## config.mk

```make
export PLATFORM = asap7
export DESIGN_NAME = alarm_timer_flat
export DESIGN_NICKNAME = d
export VERILOG_FILES = /design/src/rtl/alarm_timer_if.sv /design/src/rtl/alarm_timer.sv /design/src/flat_wrapper.sv
export SDC_FILE = /design/constraint.sdc
export NUM_CORES = 1
export LEC_CHECK = 0
export BUFFER_PORTS_ARGS = -buffer_cell BUFx4_ASAP7_75t_R
export CAP_MARGIN = 25
export CORE_MARGIN = 1.2
export CORE_UTILIZATION = 55
export CORNER = TC
export DETAILED_ROUTE_END_ITERATION = 8
export PLACE_DENSITY = 0.83
export RECOVER_POWER = 100
export SLEW_MARGIN = 5
export SYNTH_ARGS = -nofsm -noshare
export SYNTH_HDL_FRONTEND = slang
export SYNTH_SLANG_ARGS = --single-unit
```

## constraint.sdc

```tcl
# times in ps, capacitances in fF
create_clock -name clk -period 580 [get_ports clk]
set_input_delay 116 -clock clk [delete_from_list [all_inputs] [get_ports clk]]
set_output_delay 116 -clock clk [all_outputs]
set_load 1 [all_outputs]
```

## src/rtl/alarm_timer_if.sv

```systemverilog
// Request/expiry handshake, BCD preset and remaining-time bus between the watch and the countdown timer.
interface alarm_timer_if;
    logic       tim_en;
    logic       tim_over;
    logic       busy;
    logic       beep;
    logic [3:0] mindec_set;
    logic [3:0] minone_set;
    logic [3:0] secdec_set;
    logic [3:0] secone_set;
    logic [3:0] mindec_rem;
    logic [3:0] minone_rem;
    logic [3:0] secdec_rem;
    logic [3:0] secone_rem;

    // Handshake: four-phase. The watch raises tim_en and holds it. The timer answers with
    // tim_over on expiry and holds it until tim_en is seen low. tim_en low while busy aborts.
    modport master (
        output tim_en, mindec_set, minone_set, secdec_set, secone_set,
        input  tim_over, busy, beep, mindec_rem, minone_rem, secdec_rem, secone_rem
    );

    modport slave (
        input  tim_en, mindec_set, minone_set, secdec_set, secone_set,
        output tim_over, busy, beep, mindec_rem, minone_rem, secdec_rem, secone_rem
    );
endinterface

```

## src/rtl/alarm_timer.sv

```systemverilog
// BCD mm:ss countdown timer answering the watch's timer request; decrements once per
// TICKS_PER_SEC strobes, then flags expiry and beeps until the request is released.
module alarm_timer #(
    parameter int TICKS_PER_SEC = 1
) (
    input  logic         clk,
    input  logic         rst,
    input  logic         tick_en,
    alarm_timer_if.slave bus,
    output logic [1:0]   state_dbg
);
    localparam logic [1:0] IDLE = 2'd0;
    localparam logic [1:0] RUN  = 2'd1;
    localparam logic [1:0] DONE = 2'd2;

    localparam int PW = (TICKS_PER_SEC > 1) ? $clog2(TICKS_PER_SEC) : 1;
    localparam logic [PW-1:0] PRE_LAST = PW'(TICKS_PER_SEC - 1);

    logic [1:0]    state;
    logic [PW-1:0] prescaler;
    logic [15:0]   rem;
    logic          beep_q;
    logic [15:0]   preset;
    logic [15:0]   rem_dec;
    logic          sec_tick;
    logic          last_sec;

    // Tens digits saturate at 5 and ones digits at 9 so an illegal preset still counts sanely.
    always_comb begin
        preset[15:12] = (bus.mindec_set > 4'd5) ? 4'd5 : bus.mindec_set;
        preset[11:8]  = (bus.minone_set > 4'd9) ? 4'd9 : bus.minone_set;
        preset[7:4]   = (bus.secdec_set > 4'd5) ? 4'd5 : bus.secdec_set;
        preset[3:0]   = (bus.secone_set > 4'd9) ? 4'd9 : bus.secone_set;
    end

    always_comb begin
        rem_dec = rem;
        if (rem[3:0] == 4'd0) begin
            rem_dec[3:0] = 4'd9;
            if (rem[7:4] == 4'd0) begin
                rem_dec[7:4] = 4'd5;
                if (rem[11:8] == 4'd0) begin
                    rem_dec[11:8]  = 4'd9;
                    rem_dec[15:12] = rem[15:12] - 4'd1;
                end else begin
                    rem_dec[11:8] = rem[11:8] - 4'd1;
                end
            end else begin
                rem_dec[7:4] = rem[7:4] - 4'd1;
            end
        end else begin
            rem_dec[3:0] = rem[3:0] - 4'd1;
        end
    end

    assign sec_tick = tick_en && (prescaler == PRE_LAST);
    assign last_sec = (rem == 16'h0001);

    always_ff @(posedge clk) begin
        if (rst) begin
            state     <= IDLE;
            rem       <= 16'h0000;
            prescaler <= '0;
            beep_q    <= 1'b0;
        end else begin
            case (state)
                IDLE: begin
                    beep_q <= 1'b0;
                    if (bus.tim_en) begin
                        rem       <= preset;
                        prescaler <= '0;
                        state     <= (preset == 16'h0000) ? DONE : RUN;
                    end
                end
                RUN: begin
                    if (tick_en) begin
                        if (sec_tick) begin
                            prescaler <= '0;
                            rem       <= rem_dec;
                            if (last_sec) state <= DONE;
                        end else begin
                            prescaler <= prescaler + PW'(1);
                        end
                    end
                    // A release on the same edge as the final second still counts down but never expires.
                    if (!bus.tim_en) begin
                        state     <= IDLE;
                        prescaler <= '0;
                    end
                end
                DONE: begin
                    if (tick_en) beep_q <= ~beep_q;
                    if (!bus.tim_en) begin
                        state  <= IDLE;
                        beep_q <= 1'b0;
                    end
                end
                default: state <= IDLE;
            endcase
        end
    end

    assign bus.busy       = (state == RUN);
    assign bus.tim_over   = (state == DONE);
    assign bus.beep       = beep_q;
    assign bus.mindec_rem = rem[15:12];
    assign bus.minone_rem = rem[11:8];
    assign bus.secdec_rem = rem[7:4];
    assign bus.secone_rem = rem[3:0];
    assign state_dbg      = state;
endmodule

```

## src/flat_wrapper.sv

```systemverilog
// flat-port wrapper written by rule: the top's interface ports become plain ports
module alarm_timer_flat 
#(
    parameter int TICKS_PER_SEC = 1
)
  (clk, rst, tick_en, state_dbg, bus_tim_en, bus_mindec_set, bus_minone_set, bus_secdec_set, bus_secone_set, bus_tim_over, bus_busy, bus_beep, bus_mindec_rem, bus_minone_rem, bus_secdec_rem, bus_secone_rem);
  alarm_timer_if bus_i ();
  input  logic clk;
  input  logic rst;
  input  logic tick_en;
  output logic [1:0] state_dbg;
  input wire logic [$bits(bus_i.tim_en)-1:0] bus_tim_en;
  input wire logic [$bits(bus_i.mindec_set)-1:0] bus_mindec_set;
  input wire logic [$bits(bus_i.minone_set)-1:0] bus_minone_set;
  input wire logic [$bits(bus_i.secdec_set)-1:0] bus_secdec_set;
  input wire logic [$bits(bus_i.secone_set)-1:0] bus_secone_set;
  output wire logic [$bits(bus_i.tim_over)-1:0] bus_tim_over;
  output wire logic [$bits(bus_i.busy)-1:0] bus_busy;
  output wire logic [$bits(bus_i.beep)-1:0] bus_beep;
  output wire logic [$bits(bus_i.mindec_rem)-1:0] bus_mindec_rem;
  output wire logic [$bits(bus_i.minone_rem)-1:0] bus_minone_rem;
  output wire logic [$bits(bus_i.secdec_rem)-1:0] bus_secdec_rem;
  output wire logic [$bits(bus_i.secone_rem)-1:0] bus_secone_rem;
  assign bus_i.tim_en = bus_tim_en;
  assign bus_i.mindec_set = bus_mindec_set;
  assign bus_i.minone_set = bus_minone_set;
  assign bus_i.secdec_set = bus_secdec_set;
  assign bus_i.secone_set = bus_secone_set;
  assign bus_tim_over = bus_i.tim_over;
  assign bus_busy = bus_i.busy;
  assign bus_beep = bus_i.beep;
  assign bus_mindec_rem = bus_i.mindec_rem;
  assign bus_minone_rem = bus_i.minone_rem;
  assign bus_secdec_rem = bus_i.secdec_rem;
  assign bus_secone_rem = bus_i.secone_rem;
  alarm_timer #(.TICKS_PER_SEC(TICKS_PER_SEC)) u_core (.clk(clk), .rst(rst), .tick_en(tick_en), .bus(bus_i), .state_dbg(state_dbg));
endmodule
```

==> impl_results.rst, run 1 <==
.. list-table::
   :header-rows: 1

   * - Metric
     - Value
   * - Post-placement setup slack
     - 166.2 ps
   * - Top cells by area, synth
     - DFFHQNx1, OA21x2, AND3x1
   * - Max-capacitance violation count
     - 0
   * - Net switching share of the total power
     - 37.16%
   * - Final instance area
     - 25.88 µm²
   * - Aggregate negative setup slack
     - 0 ps
   * - Count of TritonRoute iterations in the first routing pass
     - 3
   * - Number of global-route vias before repair
     - 1708
   * - CTS sink cnt
     - 20
   * - Root Driver
     - BUFx2
   * - Maximum level of the CTS H-tree
     - 1
   * - Die Ht
     - 8.589 µm
   * - Unrepaired setup endpoints after global routing
     - false
   * - Syn Area/Cell
     - 0.1211 µm²
   * - Routability cong.
     - 0.5098
   * - Total of warnings raised by yosys
     - 1
   * - Drt drc
     - 0
   * - Mapped Nets
     - 194
   * - Final worst path period share
     - 86.64%
   * - Worst setup skew after layout
     - 3.776 ps
   * - Peak VDD IR
     - 1.846 mV
   * - Number of buffers inserted to repair setup after CTS
     - 0
   * - Clk pwr share
     - 14.2%
   * - Actual slew at the worst max-slew pin
     - 152.7 ps
   * - Leakage power total
     - 22.26 nW
   * - Total of fill cells in the finished design
     - 202
   * - First-iteration detailed-routing DRC count
     - 42
   * - Antenna Nets Post-Route
     - 0
   * - Net total in the final layout
     - 231
   * - Global-route wire length before repair
     - 792 µm
   * - Final antenna diode count
     - 0
   * - Worst rel slew slack
     - 52.29%
   * - Core outline area
     - 36.25 µm²
   * - Part of the Yosys area used for sequential elements
     - 27.68%
   * - Detailed Route WL
     - 480 µm
   * - Vias after detailed routing
     - 1809
   * - HPWL after detailed placement
     - 383.6 µm
   * - Fin. max-slew vios
     - 0
   * - Floorplan row count
     - 22
   * - Standard cell area after detailed placement
     - 25.62 µm²
   * - Clock Path Buffers
     - 2
   * - Result of the run
     - completed
   * - Synth top area share
     - 27.68%
   * - Worst Slack Setup Final
     - 77.51 ps
   * - Setup-failing EPs final
     - 0
   * - Clock slew seen by the registers of the worst setup and hold paths
     - 37 ps
   * - Maximum clock frequency
     - 1990 MHz
   * - Number of gates resized after CTS
     - 0
   * - Worst Path Required
     - 464 ps
   * - Crit Path Class
     - reg -> out
   * - Internal power contribution
     - 0.09690 mW
   * - Count of distinct cell types in the synthesized netlist
     - 35
   * - Worst min-delay path class
     - reg -> reg
   * - Number of failing hold endpoints at the final stage
     - 0
   * - Number of buffers created by CTS
     - 3
   * - CTS tree
     - built
   * - Die outline width
     - 8.589 µm
   * - Share of total power in combinational logic
     - 46.8%
   * - Sequential share of power
     - 39.0%
   * - Boundary pin count
     - 41
   * - Nature of the critical path endpoint
     - output pin
   * - # hold bufs at CTS
     - 0
   * - Worst-skew pair later-pin latency
     - 48 ps
   * - Post-synthesis instance area
     - 21.07 µm²
   * - Max Fanout on Critical Path
     - 16
   * - Port-buffer cells
     - 40
   * - Power Density
     - 5960 mW/mm²
   * - Starting Density
     - 58.13%
   * - Share of post-route cells with drive strength above 1
     - 38.57%
   * - Final critical path time including I/O delays and setup
     - 502.5 ps
   * - Average wire length per cell after detail routing
     - 1.890 µm
   * - Area growth from synthesis to layout
     - 22.84%
   * - Data arrival time at the worst-slack endpoint
     - 386 ps
   * - Cell type contributing the most total cell area after synthesis
     - DFFHQNx1
   * - Synth Instances
     - 174
   * - Floorplan die area
     - 73.77 µm²
   * - Overall overflow remaining after global route
     - 0
   * - Switching component of the power
     - 0.05731 mW
   * - Register bit count reported by yosys
     - 20
   * - Element type at the critical path start
     - flip-flop
   * - Via/cell ratio
     - 7.122
   * - Pin count of the biggest net entering global routing
     - 17
   * - Overall global routing resource usage
     - 8.060%
==> synth_stat cells <==
| cell | n |
|---|---|
| OA21x2 | 13 |
| AOI221x1 | 2 |
| OAI21x1 | 3 |
| OR5x1 | 1 |
| NOR3x1 | 2 |
| AO21x1 | 10 |
| BUFx2 | 4 |
| OR3x1 | 8 |
| OR3x2 | 1 |
| AND4x2 | 1 |
| NAND2x1 | 9 |
| BUFx6f | 3 |
| XNOR2x2 | 2 |
| NOR2x1 | 10 |
| AO211x2 | 1 |
| AND2x2 | 5 |
| AO221x1 | 1 |
| BUFx3 | 1 |
| OR2x2 | 3 |
| OA31x2 | 1 |
| OR4x1 | 5 |
| INVx8 | 1 |
| NAND3x1 | 1 |
| INVx2 | 1 |
| AND5x1 | 3 |
| AO32x1 | 4 |
| AND3x1 | 12 |
| AND4x1 | 3 |
| AO33x2 | 1 |
| AOI21x1 | 5 |
| INVx5 | 1 |
| AOI211x1 | 6 |
| OA211x2 | 8 |
| DFFHQNx1 | 20 |
| INVx1 | 22 |
==> sequential cells by signal, summed over array words and instances (netlist names) <==
| signal | cells |
|---|---|
| u_core.bus.beep | 1 |
| u_core.prescaler | 1 |
| u_core.rem | 16 |
| u_core.state_dbg | 2 |
==> layout by cell type, fill, tap and decap left out, types with 2 or more instances in the layout <==
| master | count |
|---|---|
| BUFx4 | 40 |
| INVx1 | 24 |
| DFFHQNx1 | 20 |
| OA21x2 | 13 |
| AND3x1 | 12 |
| AO21x1 | 10 |
| NOR2x1 | 10 |
| NAND2x1 | 9 |
| OA211x2 | 8 |
| OR3x1 | 8 |
| AOI211x1 | 6 |
| AND2x2 | 5 |
| AOI21x1 | 5 |
| OR4x1 | 5 |
| AO32x1 | 4 |
| AND4x1 | 3 |
| OAI21x1 | 3 |
| OR2x2 | 3 |
| AND5x1 | 3 |
| BUFx2 | 3 |
| XNOR2x2 | 2 |
| NOR3x1 | 2 |
| AOI221x1 | 2 |
==> cell type report <==
class / instances / area, µm² / area share (%)
multi-input combinational: 121 / 13.15 / 50.82
sequential: 20 / 5.832 / 22.54
timing repair buffer: 40 / 4.082 / 15.77
tap: 44 / 1.283 / 4.958
inverter: 25 / 1.196 / 4.620
clock buffer: 4 / 0.3353 / 1.296
==> logic make-up (layout without fill, tap and decap cells) <==
logic type             count (synthesis)  in the layout  share of synthesized area (%)
flip-flops                            20             20                          27.68
AND/OR/NAND/NOR                       64             64                          28.93
buffers and inverters                 33             69                          9.896
AO/OA/AOI/OAI                         55             55                          31.97
XOR/XNOR                               2              2                          1.522
==> critical path, stage by stage (launching register included) <==
cell	delay, ps
DFFHQNx1	122
INVx8	21
NAND2x1	61
INVx1	75
BUFx4	53
==> stage by stage <==
stage	std cells	hold WS, ps	util [%]	total power [mW]
floorplan	174	55.47	-	0.1161
global placement	250	57.29	70.68	0.1334
detailed placement	250	57.64	70.68	0.1345
CTS	254	56.77	71.60	0.1546
global route	254	58.93	71.40	0.1598
finish	254	57.28	71.40	0.1542
==> layer usage <==
layer / global-route usage, % / routed length (µm) / part of all wire (%) / up-vias
M1: - / - / - / 702
M2: 16.95 / 173 / 36 / 937
M3: 16.55 / 236 / 49 / 139
M4: 2.233 / 46 / 9.6 / 31
M5: 3.176 / 24 / 5.0 / 0
M6: 0 / 0 / 0 / 0
M7: 0 / 0 / 0 / -
==> final timing paths <==
| check | from | endpoint | slack (ps) | cells past startpoint |
|---|---|---|---|---|
| setup reg to reg | u_core.state_dbg[0]$_SDFFE_PP0P_ | u_core.rem[11]$_SDFFE_PP0P_ | 185 | 6 |
| hold reg to reg | u_core.rem[7]$_SDFFE_PP0P_ | u_core.rem[7]$_SDFFE_PP0P_ | 57 | 1 |
| setup / recovery | u_core.state_dbg[0]$_SDFFE_PP0P_ | bus_busy | 78 | 4 |
| hold / removal | u_core.rem[7]$_SDFFE_PP0P_ | u_core.rem[7]$_SDFFE_PP0P_ | 57 | 1 |
==> power by group through the flow <==
stage / clock network (mW) / logic [mW] / registers [mW]
after detailed placement: 0 / 0.0722 / 0.0623
after floorplan: 0 / 0.0583 / 0.0578
final: 0.0219 / 0.0721 / 0.0602
after global placement: 0 / 0.0714 / 0.0620
after global routing: 0.0230 / 0.0760 / 0.0608
after CTS: 0.0217 / 0.0725 / 0.0604
(Power assumes the default switching activity.)
==> run 2: changes to the inputs <==
--- a/config.mk
+++ b/config.mk
@@ -5,13 +5,13 @@
 export SDC_FILE = /design/constraint.sdc
 export NUM_CORES = 1
 export LEC_CHECK = 0
+export ABC_CLOCK_PERIOD_IN_PS = 580
 export BUFFER_PORTS_ARGS = -buffer_cell BUFx4_ASAP7_75t_R
 export CAP_MARGIN = 25
-export CORE_MARGIN = 1.2
-export CORE_UTILIZATION = 55
+export CORE_UTILIZATION = 50
 export CORNER = TC
 export DETAILED_ROUTE_END_ITERATION = 8
-export PLACE_DENSITY = 0.83
+export PLACE_DENSITY = 0.76
 export RECOVER_POWER = 100
 export SLEW_MARGIN = 5
 export SYNTH_ARGS = -nofsm -noshare
==> run 2 against run 1 <==
  * Design area rose by 0.23%
  * Sequential cell count did not move
  * First-iteration DRC count fell by 17%
  * Fmax fell by 0.70%
  * Highest routed layer unchanged
  * Non-clock buffer count did not move
  * Clock-buffer cell count did not move
  * Hold slack barely moved
  * Global-route usage rose by 0.39 points
  * Critical endpoint unchanged
  * Combinational power barely moved
  * Worst setup slack got worse by 3.5 ps
  * Via count fell by 3.6%
  * Clock skew rose by 0.56 ps
==> impl_results.rst, run 2 (synthesis gave the netlist of run 1 again) <==
.. list-table::
   :header-rows: 1

   * - Metric
     - Value
   * - Max-capacitance violation count
     - 0 (unchanged)
   * - Area growth from synthesis to layout
     - 23.11% (was 22.84%)
   * - Worst rel slew slack
     - 52.37% (was 52.29%)
   * - Data arrival time at the worst-slack endpoint
     - 390 ps (was 386 ps)
   * - Element type at the critical path start
     - flip-flop (unchanged)
   * - Clock Path Buffers
     - 2 (unchanged)
   * - Most common cell after layout, fill and taps aside
     - BUFx4 (unchanged)
   * - Maximum level of the CTS H-tree
     - 1 (unchanged)
   * - Actual slew at the worst max-slew pin
     - 152.4 ps (was 152.7 ps)
   * - Largest incremental delay on the critical path
     - 122 ps (about the same)
   * - Switching component of the power
     - 0.05747 mW (was 0.05731 mW)
   * - Share of post-route cells with drive strength above 1
     - 38.57% (unchanged)
   * - Standard cell area after detailed placement
     - 25.68 µm² (was 25.62 µm²)
   * - CTS sink cnt
     - 20 (unchanged)
   * - Cell family with most CP delay
     - buffers and inverters (unchanged)
   * - Worst Path Buf+Inv
     - 3 (unchanged)
   * - Power Density
     - 5952 mW/mm² (was 5960 mW/mm²)
   * - Max reg flops
     - 16 (unchanged)
   * - Worst r2r src
     - u_core.state_dbg[0]$_SDFFE_PP0P_ (unchanged)
   * - Share of total power in combinational logic
     - 46.8% (about the same)
   * - Final worst path period share
     - 87.25% (was 86.64%)
   * - Floorplan die area
     - 72.10 µm² (was 73.77 µm²)
   * - Worst min-delay path class
     - reg -> reg (unchanged)
   * - Number of failing hold endpoints at the final stage
     - 0 (unchanged)
   * - Detailed Route WL
     - 472 µm (was 480 µm)
   * - Register with the highest flop count
     - u_core.rem (unchanged)
   * - Master of the slowest instance on the critical path
     - DFFHQNx1 (unchanged)
   * - Final antenna diode count
     - 0 (unchanged)
   * - Net total in the final layout
     - 231 (unchanged)
   * - Vias after detailed routing
     - 1744 (was 1809)
   * - Sequential share of power
     - 39.0% (about the same)
   * - Antenna Nets Post-Route
     - 0 (unchanged)
   * - Die outline width
     - 8.491 µm (was 8.589 µm)
   * - M4 WL post-DR
     - 29 µm (was 46 µm)
   * - Fin. max-slew vios
     - 0 (unchanged)
   * - CTS tree
     - built (unchanged)
   * - Number of buffers inserted to repair setup after CTS
     - 0 (unchanged)
   * - Crit path cell chain
     - INVx8, NAND2x1, INVx1, BUFx4 (unchanged)
   * - Number of gates resized after CTS
     - 0 (unchanged)
   * - Clock slew seen by the registers of the worst setup and hold paths
     - 36 ps (was 37 ps)
   * - Aggregate negative setup slack
     - 0 ps (unchanged)
   * - HPWL after detailed placement
     - 374.5 µm (was 383.6 µm)
   * - Final critical path time including I/O delays and setup
     - 506.0 ps (was 502.5 ps)
   * - First-iteration detailed-routing DRC count
     - 35 (was 42)
   * - Unrepaired setup endpoints after global routing
     - false (unchanged)
   * - Hold path startpoint
     - u_core.rem[7]$_SDFFE_PP0P_ (unchanged)
   * - Worst Path Required
     - 464 ps (about the same)
   * - Peak VDD IR
     - 1.853 mV (was 1.846 mV)
   * - Boundary pin count
     - 41 (unchanged)
   * - CP Launch Point
     - u_core.state_dbg[0]$_SDFFE_PP0P_ (unchanged)
   * - Port-buffer cells
     - 40 (unchanged)
   * - Total routed wire length on the M2 layer
     - 183 µm (was 173 µm)
   * - Worst-case register-to-register setup slack
     - 183 ps (was 185 ps)
   * - Average wire length per cell after detail routing
     - 1.844 µm (was 1.890 µm)
   * - Pin count of the biggest net entering global routing
     - 17 (unchanged)
   * - Drt drc
     - 0 (unchanged)
   * - Max Fanout on Critical Path
     - 16 (unchanged)
   * - Leakage power total
     - 22.26 nW (unchanged)
   * - Setup-failing EPs final
     - 0 (unchanged)
   * - Number of global-route vias before repair
     - 1695 (was 1708)
   * - Amount of wire on M3 after detailed routing
     - 229 µm (was 236 µm)
   * - # hold bufs at CTS
     - 0 (unchanged)
   * - Final instance area
     - 25.94 µm² (was 25.88 µm²)
   * - Die Ht
     - 8.491 µm (was 8.589 µm)
   * - Crit Path Class
     - reg -> out (unchanged)
   * - Number of buffers created by CTS
     - 3 (unchanged)
   * - Overall global routing resource usage
     - 8.452% (was 8.060%)
   * - Clk pwr share
     - 14.2% (about the same)
   * - Worst-skew pair later-pin latency
     - 48 ps (about the same)
   * - Result of the run
     - completed (unchanged)
   * - Starting Density
     - 52.80% (was 58.13%)
   * - Net switching share of the total power
     - 37.22% (was 37.16%)
   * - Overall overflow remaining after global route
     - 0 (unchanged)
   * - Core outline area
     - 39.91 µm² (was 36.25 µm²)
   * - Nature of the critical path endpoint
     - output pin (unchanged)
   * - Root Driver
     - BUFx2 (unchanged)
   * - Maximum clock frequency
     - 1976 MHz (was 1990 MHz)
   * - Count of TritonRoute iterations in the first routing pass
     - 4 (was 3)
   * - Floorplan row count
     - 23 (was 22)
   * - Internal power contribution
     - 0.09690 mW (about the same)
   * - Via/cell ratio
     - 6.813 (was 7.122)
   * - Routability cong.
     - 0.4943 (was 0.5098)
   * - Most frequent cells in the layout
     - BUFx4, INVx1, DFFHQNx1 (unchanged)
   * - Global-route wire length before repair
     - 757 µm (was 792 µm)
   * - Overall power after layout
     - 0.1544 mW (was 0.1542 mW)
   * - Worst setup skew after layout
     - 4.332 ps (was 3.776 ps)
run 2: cell counts in the layout (fill, tap and decap cells not counted):
No cell type changed its count.
run 2: final timing paths:
path                                                    end  cells after the start
worst min-delay path             u_core.rem[7]$_SDFFE_PP0P_                      1
worst max-delay path                               bus_busy                      4
worst max register to register  u_core.rem[11]$_SDFFE_PP0P_                      6
worst min register to register   u_core.rem[7]$_SDFFE_PP0P_                      1
run 2: metrics by stage:
step                      setup slack, ps  util [%]  std cells  hold slack, ps
after floorplan                     290.5         -        174           55.47
after global placement              173.4     64.34        252           58.33
after detailed placement            166.9     64.34        252           58.84
after CTS                           105.5     65.18        256           58.15
after global routing                62.62     65.00        256           60.30
final                               73.98     65.00        256           57.27
run 2: area by class of cell:
| cell class | count | area, µm² |
|---|---|---|
| fill | 215 | 13.97 |
| tap | 46 | 1.341 |
| clock buffer | 4 | 0.3353 |
| timing repair buffer | 40 | 4.082 |
| inverter | 25 | 1.196 |
| sequential | 20 | 5.832 |
| multi-input combinational | 121 | 13.15 |
run 2: layer usage:
layer  share of wire (%)  track usage (%)
M2                    39            18.38
M3                    49            16.80
M4                   6.1            2.085
M5                   6.4            3.938
M6                     0                0
M7                     0                0
run 2: worst reg2reg max path: cells and delay by family, from the launching register on:
family	cells	stage delay, ps
DFF	1	122
and+or+nand+nor	2	118
buffers and inverters	2	102
AOI/OAI and AO/OA	2	41
run 2: power groups by stage:
stage	clock network (mW)	logic, mW	registers [mW]
3_3_place_gp	0	0.0716	0.0619
6_report	0.0220	0.0722	0.0602
3_5_place_dp	0	0.0721	0.0623
4_1_cts	0.0223	0.0725	0.0604
2_1_floorplan	0	0.0583	0.0578
5_1_grt	0.0230	0.0753	0.0607
==> run 3: changes to the inputs <==
==> constraint.sdc (replaced) <==
# times in ps, capacitances in fF
create_clock -name clk -period 580 [get_ports clk]
set_input_delay 87 -clock clk [delete_from_list [all_inputs] [get_ports clk]]
set_output_delay 87 -clock clk [all_outputs]
set_load 0.5 [all_outputs]
==> run 3 against run 2 <==
  * First-iteration DRC count up 23%
  * Wire length down 1.7%
  * Combinational power fell by 2%
  * Non-clock buffer count stayed put
  * Global-route usage down 0.20 points
  * Core utilization is the same
  * Clock skew increased by 0.050 ps
  * Hold slack improved by 1.1 ps
  * Largest cell class unchanged
  * Sequential power barely moved
  * Sequential cell count unchanged
==> impl_results.rst, run 3 (synthesis gave the netlist of run 1 again) <==
.. list-table::
   :header-rows: 1

   * - Metric
     - Value
   * - Result of the run
     - completed (unchanged)
   * - Worst setup skew after layout
     - 4.382 ps (was 4.332 ps)
   * - Floorplan row count
     - 23 (unchanged)
   * - Root Driver
     - BUFx2 (unchanged)
   * - CTS tree
     - built (unchanged)
   * - Average wire length per cell after detail routing
     - 1.813 µm (was 1.844 µm)
   * - Power Density
     - 5890 mW/mm² (was 5952 mW/mm²)
   * - Register with the highest flop count
     - u_core.rem (unchanged)
   * - Setup-failing EPs final
     - 0 (unchanged)
   * - Overall power after layout
     - 0.1528 mW (was 0.1544 mW)
   * - Area growth from synthesis to layout
     - 23.11% (unchanged)
   * - Global-route wire length before repair
     - 748 µm (was 757 µm)
   * - Final antenna diode count
     - 0 (unchanged)
   * - Clock Path Buffers
     - 2 (unchanged)
   * - Worst-case register-to-register setup slack
     - 193 ps (was 183 ps)
   * - Starting Density
     - 52.80% (unchanged)
   * - Nature of the critical path endpoint
     - output pin (unchanged)
   * - Detailed Route WL
     - 464 µm (was 472 µm)
   * - Fin util
     - 65.00% (unchanged)
   * - Die outline width
     - 8.491 µm (unchanged)
   * - Switching component of the power
     - 0.05590 mW (was 0.05747 mW)
   * - Worst Path Required
     - 493 ps (was 464 ps)
   * - Max Fanout on Critical Path
     - 16 (unchanged)
   * - Most common cell after layout, fill and taps aside
     - BUFx4 (unchanged)
   * - Number of buffers created by CTS
     - 3 (unchanged)
   * - First-iteration detailed-routing DRC count
     - 43 (was 35)
   * - Boundary pin count
     - 41 (unchanged)
   * - Peak VDD IR
     - 1.728 mV (was 1.853 mV)
   * - Port-buffer cells
     - 40 (unchanged)
   * - Sequential share of power
     - 39.4% (was 39.0%)
   * - Floorplan die area
     - 72.10 µm² (unchanged)
   * - Max reg flops
     - 16 (unchanged)
   * - Number of global-route vias before repair
     - 1688 (was 1695)
   * - Final worst path period share
     - 80.66% (was 87.25%)
   * - Post-placement setup slack
     - 200.2 ps (was 166.9 ps)
   * - CTS sink cnt
     - 20 (unchanged)
   * - Pin count of the biggest net entering global routing
     - 17 (unchanged)
   * - Drt drc
     - 0 (unchanged)
   * - Data arrival time at the worst-slack endpoint
     - 381 ps (was 390 ps)
   * - Worst rel slew slack
     - 52.40% (was 52.37%)
   * - Actual slew at the worst max-slew pin
     - 152.3 ps (was 152.4 ps)
   * - Count of TritonRoute iterations in the first routing pass
     - 4 (unchanged)
   * - Clk pwr share
     - 14.3% (was 14.2%)
   * - Final critical path time including I/O delays and setup
     - 467.8 ps (was 506.0 ps)
   * - Leakage power total
     - 22.26 nW (unchanged)
   * - Antenna Nets Post-Route
     - 0 (unchanged)
   * - HPWL after detailed placement
     - 363 µm (was 374.5 µm)
   * - Number of buffers inserted to repair setup after CTS
     - 0 (unchanged)
   * - Worst min-delay path class
     - reg -> reg (unchanged)
   * - Share of total power in combinational logic
     - 46.2% (was 46.8%)
   * - Element type at the critical path start
     - flip-flop (unchanged)
   * - Most frequent cells in the layout
     - BUFx4, INVx1, DFFHQNx1 (unchanged)
   * - Unrepaired setup endpoints after global routing
     - false (unchanged)
   * - Number of failing hold endpoints at the final stage
     - 0 (unchanged)
   * - Overall overflow remaining after global route
     - 0 (unchanged)
   * - Maximum clock frequency
     - 2138 MHz (was 1976 MHz)
   * - Internal power contribution
     - 0.09686 mW (was 0.09690 mW)
   * - Net switching share of the total power
     - 36.59% (was 37.22%)
   * - Number of gates resized after CTS
     - 0 (unchanged)
   * - Max-capacitance violation count
     - 0 (unchanged)
   * - Core outline area
     - 39.91 µm² (unchanged)
   * - Crit Path Class
     - reg -> out (unchanged)
   * - Routability cong.
     - 0.4918 (was 0.4943)
   * - Maximum level of the CTS H-tree
     - 1 (unchanged)
   * - Worst Slack Setup Final
     - 112.2 ps (was 73.98 ps)
   * - Via/cell ratio
     - 7.012 (was 6.813)
   * - Overall global routing resource usage
     - 8.257% (was 8.452%)
   * - Aggregate negative setup slack
     - 0 ps (unchanged)
   * - Standard cell area after detailed placement
     - 25.68 µm² (unchanged)
   * - Fin. max-slew vios
     - 0 (unchanged)
   * - Vias after detailed routing
     - 1795 (was 1744)
   * - Die Ht
     - 8.491 µm (unchanged)
   * - Net total in the final layout
     - 231 (unchanged)
   * - Clock slew seen by the registers of the worst setup and hold paths
     - 36 ps (about the same)
   * - Worst-skew pair later-pin latency
     - 48 ps (about the same)
   * - Final instance area
     - 25.94 µm² (unchanged)
   * - # hold bufs at CTS
     - 0 (unchanged)
   * - Share of post-route cells with drive strength above 1
     - 38.57% (unchanged)
[run 3: cell counts in the layout (fill, tap and decap cells not counted)]
Identical to the previous run, type by type.
[run 3: area by class of cell]
class                      count  area, µm²
clock buffer                   4     0.3353
fill                         226      13.97
sequential                    20      5.832
inverter                      25      1.196
timing repair buffer          40      4.082
multi-input combinational    121      13.15
tap                           46      1.341
[run 3: path summary, 6_finish.rpt]
check                                end  depth (start not counted)                        startpoint
max                             bus_busy                          4  u_core.state_dbg[0]$_SDFFE_PP0P_
min           u_core.rem[7]$_SDFFE_PP0P_                          1        u_core.rem[7]$_SDFFE_PP0P_
max reg2reg  u_core.rem[11]$_SDFFE_PP0P_                          6  u_core.state_dbg[0]$_SDFFE_PP0P_
min reg2reg   u_core.rem[7]$_SDFFE_PP0P_                          1        u_core.rem[7]$_SDFFE_PP0P_
[run 3: routing by layer]
layer / track usage [%] / routed length (µm) / up-vias
M2: 17.35 / 163 / 933
M6: 0 / 0 / 0
M4: 2.799 / 48 / 29
M1: - / - / 702
M5: 3.313 / 28 / 0
M7: 0 / 0 / -
M3: 16.76 / 224 / 131
[run 3: metrics by stage]
stage / std cells / hold slack (ps)
6_report: 256 / 58.34
4_1_cts: 256 / 59.39
3_3_place_gp: 252 / 58.69
3_5_place_dp: 252 / 59.63
2_1_floorplan: 174 / 55.47
5_1_grt: 256 / 58.87
[run 3: worst max-delay path: stages, from the launching register on]
cell and delay (ps):
DFFHQNx1 123, INVx8 21, NAND2x1 60, INVx1 75, BUFx4 52
[run 3: power groups by stage]
stage	Clock [mW]	Sequential, mW	Combinational, mW
floorplan	0	0.0578	0.0571
global placement	0	0.0620	0.0703
detailed placement	0	0.0624	0.0707
CTS	0.0219	0.0605	0.0711
global route	0.0232	0.0608	0.0736
finish	0.0219	0.0603	0.0706
